`src/rtl/tiny_nn_cmd_sequencer.sv`:
```
`timescale 1ns/1ps
// ---------------------------------------------------------------------------
// tiny_nn_cmd_sequencer
//
// Host-side job sequencer for tiny_nn_top. One job is serialised onto the
// 16-bit nn_data_o stream as:
//   command word {op, len}  ->  W weight words  ->  D data words
//   ->  Z FPZero drain cycles  ->  one DONE cycle.
// Weight and data words are pulled from a valid-qualified source stream. The
// datapath never stalls: a missing source word is replaced by FPZero and
// flagged on err_underrun_o. Result words from tiny_nn_top are exposed on
// res_data_o during the drain window, once RES_DELAY drain cycles have passed.
//
// Ports
//   clk_i, rst_ni       clock, asynchronous active-low reset
//   start_i             launch a job (only looked at in IDLE)
//   op_i, len_i         command opcode / length, packed as {op, len}
//   weight_words_i      weight word count W (0 allowed)
//   data_words_i        data word count D (0 allowed)
//   drain_cycles_i      drain cycle count Z (0 allowed)
//   abort_i             abandon the running job, back to IDLE next cycle
//   src_req_o           a source word is consumed at this clock edge
//   src_valid_i         src_data_i holds a word
//   src_data_i          weight / data word
//   nn_data_o           registered stream into tiny_nn_top.data_i
//   nn_data_i           stream from tiny_nn_top.data_o
//   res_valid_o         res_data_o carries a result word
//   res_data_o          result word (nn_data_i passed straight through)
//   busy_o              a job is in progress
//   done_o              one-cycle pulse in the DONE cycle
//   err_underrun_o      sticky underrun flag, cleared by the next start
// ---------------------------------------------------------------------------
module tiny_nn_cmd_sequencer #(
  parameter int CNT_W     = 8,
  parameter int RES_DELAY = 4
) (
  input  logic             clk_i,
  input  logic             rst_ni,
  input  logic             start_i,
  input  logic [3:0]       op_i,
  input  logic [11:0]      len_i,
  input  logic [CNT_W-1:0] weight_words_i,
  input  logic [CNT_W-1:0] data_words_i,
  input  logic [CNT_W-1:0] drain_cycles_i,
  input  logic             abort_i,
  output logic             src_req_o,
  input  logic             src_valid_i,
  input  logic [15:0]      src_data_i,
  output logic [15:0]      nn_data_o,
  input  logic [15:0]      nn_data_i,
  output logic             res_valid_o,
  output logic [15:0]      res_data_o,
  output logic             busy_o,
  output logic             done_o,
  output logic             err_underrun_o
);

  localparam logic [15:0]      FP_ZERO     = 16'h0000;
  localparam logic [CNT_W-1:0] CNT_ONE     = CNT_W'(1);
  localparam logic [31:0]      RES_DELAY_U = RES_DELAY;

  typedef enum logic [2:0] {
    IDLE,
    CMD,
    WGT,
    DAT,
    DRN,
    DONE
  } state_t;

  state_t           state_q, state_d;
  logic [CNT_W-1:0] cnt_q, cnt_d;
  logic [CNT_W-1:0] w_q, d_q, z_q;
  logic [15:0]      nn_data_p1, nn_data_d;
  logic             err_q, err_d;
  logic             start_acc;
  logic             load_src;
  logic [CNT_W-1:0] drn_idx;

  // First non-empty phase among the ones still ahead; empty phases are
  // skipped with weights before data before drain.
  function automatic state_t phase_after(input logic has_w, input logic has_d,
                                         input logic has_z);
    state_t s;
    if (has_w)      s = WGT;
    else if (has_d) s = DAT;
    else if (has_z) s = DRN;
    else            s = DONE;
    return s;
  endfunction

  // Next-state and counter logic
  always_comb begin
    state_d   = state_q;
    cnt_d     = cnt_q;
    start_acc = 1'b0;

    case (state_q)
      IDLE: begin
        if (start_i) begin
          start_acc = 1'b1;
          state_d   = CMD;
        end
      end
      CMD: state_d = phase_after(w_q != '0, d_q != '0, z_q != '0);
      WGT: begin
        if (cnt_q == '0) state_d = phase_after(1'b0, d_q != '0, z_q != '0);
        else             cnt_d   = cnt_q - CNT_ONE;
      end
      DAT: begin
        if (cnt_q == '0) state_d = phase_after(1'b0, 1'b0, z_q != '0);
        else             cnt_d   = cnt_q - CNT_ONE;
      end
      DRN: begin
        if (cnt_q == '0) state_d = DONE;
        else             cnt_d   = cnt_q - CNT_ONE;
      end
      DONE:    state_d = IDLE;
      default: state_d = IDLE;
    endcase

    // Down-counters hold count-1 on phase entry so a count of 2^CNT_W-1
    // never needs an extra bit.
    if (state_d != state_q) begin
      case (state_d)
        WGT:     cnt_d = w_q - CNT_ONE;
        DAT:     cnt_d = d_q - CNT_ONE;
        DRN:     cnt_d = z_q - CNT_ONE;
        default: cnt_d = '0;
      endcase
    end

    // Abort overrides everything except a start taken in IDLE.
    if (abort_i && (state_q != IDLE)) begin
      state_d = IDLE;
      cnt_d   = '0;
    end
  end

  // A source word is consumed whenever the next visible slot is a weight or
  // data slot; the word lands in nn_data_o at that same edge.
  assign load_src = (state_d == WGT) || (state_d == DAT);

  always_comb begin
    nn_data_d = FP_ZERO;
    err_d     = err_q;
    if (start_acc) begin
      nn_data_d = {op_i, len_i};
      err_d     = 1'b0;
    end else if (load_src) begin
      if (src_valid_i) begin
        nn_data_d = src_data_i;
      end else begin
        nn_data_d = FP_ZERO;
        err_d     = 1'b1;
      end
    end
  end

  // Stage p1: state, counters, latched job, output word
  always_ff @(posedge clk_i or negedge rst_ni) begin
    if (!rst_ni) begin
      state_q    <= IDLE;
      cnt_q      <= '0;
      w_q        <= '0;
      d_q        <= '0;
      z_q        <= '0;
      nn_data_p1 <= FP_ZERO;
      err_q      <= 1'b0;
    end else begin
      state_q    <= state_d;
      cnt_q      <= cnt_d;
      nn_data_p1 <= nn_data_d;
      err_q      <= err_d;
      if (start_acc) begin
        w_q <= weight_words_i;
        d_q <= data_words_i;
        z_q <= drain_cycles_i;
      end
    end
  end

  // Drain index counts up from 0; derived from the down-counter so no
  // second counter is needed. cnt_q <= z_q-1 inside DRN, so no underflow.
  assign drn_idx = z_q - CNT_ONE - cnt_q;

  assign res_valid_o    = (state_q == DRN) &&
                          ({{(32-CNT_W){1'b0}}, drn_idx} >= RES_DELAY_U);
  assign res_data_o     = nn_data_i;
  assign src_req_o      = load_src;
  assign nn_data_o      = nn_data_p1;
  assign busy_o         = (state_q != IDLE);
  assign done_o         = (state_q == DONE);
  assign err_underrun_o = err_q;

endmodule

```
`config.mk`:
```
export PLATFORM = ihp-sg13g2
export DESIGN_NAME = tiny_nn_cmd_sequencer
export DESIGN_NICKNAME = d
export VERILOG_FILES = /design/src/rtl/tiny_nn_cmd_sequencer.sv
export SDC_FILE = /design/constraint.sdc
export NUM_CORES = 1
export LEC_CHECK = 0
export BUFFER_PORTS_ARGS = -buffer_cell sg13g2_buf_2
export CAP_MARGIN = 20
export CORE_ASPECT_RATIO = 2
export CORE_UTILIZATION = 45
export CTS_CLUSTER_SIZE = 8
export DETAILED_ROUTE_END_ITERATION = 10
export HOLD_SLACK_MARGIN = 0.05
export PLACE_DENSITY = 0.83
export SYNTH_ARGS = -nofsm -noshare
export SYNTH_HDL_FRONTEND = slang
export SYNTH_SLANG_ARGS = --single-unit
```
`constraint.sdc`:
```
create_clock -name clk_i -period 2.4 [get_ports clk_i]
set_input_delay 0.36 -clock clk_i [delete_from_list [all_inputs] [get_ports clk_i]]
set_output_delay 0.36 -clock clk_i [all_outputs]
set_load 0.005 [all_outputs]
```
# Yosys cells after proc, flatten, opt, wreduce, memory -nomap -nowiden
# Index checks and enable logic that the tools add are counted.
# Widths: inputs -> output; s select.
# word_totals
reg_bits,52
latchBits,0
mem_bits_rw,0
mem_bits_ro,0
input_bits,77
elab_cells,62
mem_count,0
# classes
n_addsub,5
multipliers,0
div,0
magnitude_cmp,1
eq_ne,13
n_shift,0
muxes,22
n_bitwise,0
n_reduce_logical,14
# op_table
cell,n
$mux 16,3
$mux 8,4
$sub 8x1->8 const B,4
$pmux 8 s3,1
$reduce_bool 8->1,3
$mux 3,7
$eq 3x2->1 const B,6
$pmux 3 s5,1
$eq 3x3->1 const B,3
$ge 8x3->1 const B,1
$logic_not 8->1,1
$sub 8x8->8,1
$mux 1,6
$reduce_bool 3->1,2
$reduce_and 2->1,2
$eq 3x1->1 const B,1
$logic_not 3->1,1
$ne 3x1->1 const B,1
$ne 3x3->1,1
$reduce_or 3->1,1
$logic_and 1x1->1,2
$ne 2x1->1 const B,1
$reduce_bool 2->1,1
$logic_or 1x1->1,1

# Depth between registers and ports, before layout
# depth
ltp_word,10
ltp_mapped,10
depth_no_buf,8

# Worst setup path after synthesis
# No wires, ideal clock.
# synth_path
kind,reg-to-output
from,register z_q[0]
to,output port res_valid_o
arrival_ns,1.351
setup_slack_ns,0.689
stages_incl_launch_ff,10
cell_sequence,dfrbpq_1 > or3_1 > buf_4 > nand2_1 > or4_1 > a221oi_1 > or2_1 > a21oi_1 > mux2_1 > a221oi_1
# synth_via
elab_chain_len,4
# synth_lines
element,line_no,source
"start, declared",73,"logic [CNT_W-1:0] w_q, d_q, z_q;"
"start signal, assigned",178,z_q <= drain_cycles_i;
$sub 8x1->8,185,assign drn_idx = z_q - CNT_ONE - cnt_q;
$sub 8x8->8,185,
$ge 8x3->1,188,"({{(32-CNT_W){1'b0}}, drn_idx} >= RES_DELAY_U);"
$logic_and 1x1->1,187,assign res_valid_o = (state_q == DRN) &&
"end, declared",51,"output logic res_valid_o,"
# Every way passes these cells.

# Final worst setup path
# Same ends and word-level chain as after synthesis.

==> impl_metrics.csv <==
group,metric,value,unit
clocking,path_clk_slew,0.03,ns
floorplan,fp.dieW,114,um
global_route,grt_pass1_vias,2824,
cells_and_area,seq_area,2550,um2
synth,synth_top_area_share,0.450,
clocking,cts_resized,0,
sta,hold_viol,0,
global_route,grt-ovfl-total,0,
power_and_ir_drop,power_frac_seq,0.480,
detailed_routing,drc,0,
status,status,"finished, final reports clean",
floorplan,dieArea,22100,um2
cells_and_area,syn_to_final_growth,15.8,%
sta,fin_ws,0.216,ns
power_and_ir_drop,vdd_ir_drop_max,8.48,mV
detailed_routing,vias,2962,
cells_and_area,finalNetCount,529,
power_and_ir_drop,p_clk_frac,0.122,
power_and_ir_drop,p_leak,387,nW
synth,ys_seq_elements,52,
sta,worst_pin_slew,0.398,ns
clocking,cts_buffers,9,
cells_and_area,fillers,701,
placement,gp_congestion,0.484,
clocking,ctsHoldBuffers,0,
detailed_routing,via_per_inst,6.52,
global_route,antenna_found_initial,0,
global_route,grt_pass1_wl,19400,um
sta,period_share,0.910,
placement,hpwl,10400,um
placement,pre_cts_slack,0.418,ns
power_and_ir_drop,switching_share,0.329,
sta,rsz0062_at_grt,"false",
clocking,cts_htree_levels,3,
sta,finClkSkew,0.00312,ns
sta,drv_fanout,0,
job,max_cap_violations,0,
sta,fmax,458,MHz
synth,synthTopCellsByCount,"dfrbpq_1, inv_1, o21ai_1, nor2_1, a22oi_1",
floorplan,die_h,194,um
detailed_routing,wl_metal2,7680,um
power_and_ir_drop,powerDensity,617,nW/um2
cells_and_area,drive_above_1_share,0.209,
critical_path,crit_path_end_kind,"output port",
critical_path,required,2.04,ns
detailed_routing,wl,12500,um
synth,synth.most_common_cell,"dfrbpq_1",
floorplan,nWellTaps,0,
synth,netlist_area,5660,um2
cells_and_area,multi_input_area,2690,um2
clocking,post-cts-setup-buffers,0,
synth,synth_area_leaders,"dfrbpq_1, mux2_1, o21ai_1",
clocking,clock-sinks,52,
sta,min_period,2.18,ns
sta,slew_violations,0,
detailed_routing,wl_per_cell,27.6,um
cells_and_area,antennaDiodeCount,0,
clocking,clk_path_buf_depth,2,
synth,syn_area_per_cell,15.4,um2
placement,io_buffers,81,
critical_path,crit_path_start_kind,"flop",
synth,synthCells,367,
detailed_routing,dr.pass1.iters,5,
floorplan,fp-row-count,41,
worst_hold_path,hold_path.class,"reg -> reg",
clocking,clk_latency,0.17,ns
floorplan,start_util,0.464,
synth,yosysSeqAreaShare,0.450,
sta,setup_violations,0,
detailed_routing,drt_iter0_markers,254,
detailed_routing,ant_nets,0,
clocking,cts_tree,"built",
global_route,grt_usage,0.0810,
power_and_ir_drop,switching_power,1.33,mW
clocking,cts-root-buf,"buf_8",
sta,setup-tns-final,0,ns
detailed_routing,wl_metal3,3490,um
synth,yosys.area.top_type,"dfrbpq_1",
synth,ys_types,31,
global_route,grt_max_degree,9,
critical_path,critPathMaxFanout,6,
power_and_ir_drop,p_comb_frac,0.398,
synth,synth_warnings,1,
detailed_routing,dr_wl_metal4,1350,um
power_and_ir_drop,p_int,2.71,mW
synth,syn_nets,444,
floorplan,core_area,12200,um2
critical_path,arrival,1.82,ns
critical_path,critPathKind,"reg -> out",
floorplan,io_pins,114,
sta,slew_headroom,0.841,
synth,synthFlopType,"dfrbpq_1",
==> final cells by class <==
type                       count  area share
multi-input combinational    252       0.411
sequential                    52       0.389
timing repair buffer         101       0.134
clock buffer                   9      0.0324
inverter                      36      0.0302
clock inverter                 4     0.00332
==> path summary, 6_finish.rpt <==
check,startpoint,end,slack (ns),cells past startpoint
setup / recovery,z_q[0],res_valid_o,0.22,10
hold / removal,err_underrun_o,err_underrun_o,0.29,2
setup reg to reg,z_q[0],cnt_q[6],0.51,10
hold reg to reg,err_underrun_o,err_underrun_o,0.29,2
max in group asynchronous,rst_ni,z_q[4],1.44,3
min in group asynchronous,rst_ni,w_q[1],0.44,1
==> through the flow <==
step / std cells / instance area, um2 / util / hold slack [ns] / power (mW)
finish: 454 / 6550 / 0.537 / 0.289 / 4.04
global route: 454 / 6550 / 0.537 / 0.311 / 4.30
CTS: 454 / 6550 / 0.537 / 0.291 / 4.05
detailed placement: 441 / 6320 / 0.518 / 0.280 / 3.55
global placement: 441 / 6320 / 0.518 / 0.276 / 3.50
floorplan: 367 / 5660 / - / 0.269 / 3.07
==> flip-flops by register name, summed over array words and instances, names as in the netlist <==
| name | flops |
|---|---|
| state_q | 3 |
| err_underrun_o | 1 |
| z_q | 8 |
| cnt_q | 8 |
| nn_data_o | 16 |
| d_q | 8 |
| w_q | 8 |
==> cells in the final DEF (no fill, tap or decap) <==
master,netlist,routed
mux2_1,20,20
inv_1,35,39
nand3b_1,1,1
nor3_2,2,2
nor4_2,2,2
buf_1,23,20
a21oi_1,19,19
buf_2,1,81
a221oi_1,9,9
or4_1,2,2
o21ai_1,33,33
xor2_1,10,10
a22oi_1,27,27
and2_1,10,10
or3_1,4,4
dfrbpq_1,52,52
nor4_1,7,7
buf_8,0,9
nand2_1,23,23
and3_1,1,1
nor2b_1,8,8
or2_1,9,9
nor3_1,4,4
a21o_1,4,4
and4_1,2,2
nand4_1,1,1
nand3_1,3,3
nand2b_1,9,9
nor2_1,31,31
inv_2,1,1
xnor2_1,11,11
==> worst max-delay path, cell delays in order, from the launching register on <==
cell and delay, ns:
dfrbpq_1 0.22, or3_1 0.23, buf_1 0.14, or3_1 0.21
a21oi_1 0.11, or2_1 0.12, mux2_1 0.16, a21oi_1 0.12
nor4_1 0.07, a221oi_1 0.16, buf_2 0.11
==> layer usage <==
| layer | global-route usage | vias up | share of wire |
|---|---|---|---|
| Metal1 | - | 1470 | - |
| Metal2 | 0.251 | 1322 | 0.61 |
| Metal3 | 0.0813 | 170 | 0.28 |
| Metal4 | 0.0107 | 0 | 0.11 |
| Metal5 | 0 | - | 0 |
==> power groups by stage <==
| stage | clock (mW) | sequential, mW | combinational (mW) |
|---|---|---|---|
| 2_1_floorplan | 0 | 1.87 | 1.20 |
| 3_3_place_gp | 0 | 1.94 | 1.55 |
| 3_5_place_dp | 0 | 1.95 | 1.59 |
| 4_1_cts | 0.501 | 1.95 | 1.60 |
| 5_1_grt | 0.529 | 1.99 | 1.78 |
| 6_report | 0.494 | 1.94 | 1.61 |
==> kinds of logic (layout without fill, tap and decap cells) <==
family / after synthesis / after routing / synth area share
XOR/XNOR: 21 / 21 / 0.0539
AO/OA/AOI/OAI: 92 / 92 / 0.167
buffers and inverters: 63 / 150 / 0.0738
multiplexers: 20 / 20 / 0.0641
AND/OR/NAND/NOR: 119 / 119 / 0.191
flip-flops: 52 / 52 / 0.450
No activity file was read; power rests on OpenSTA's default activity.
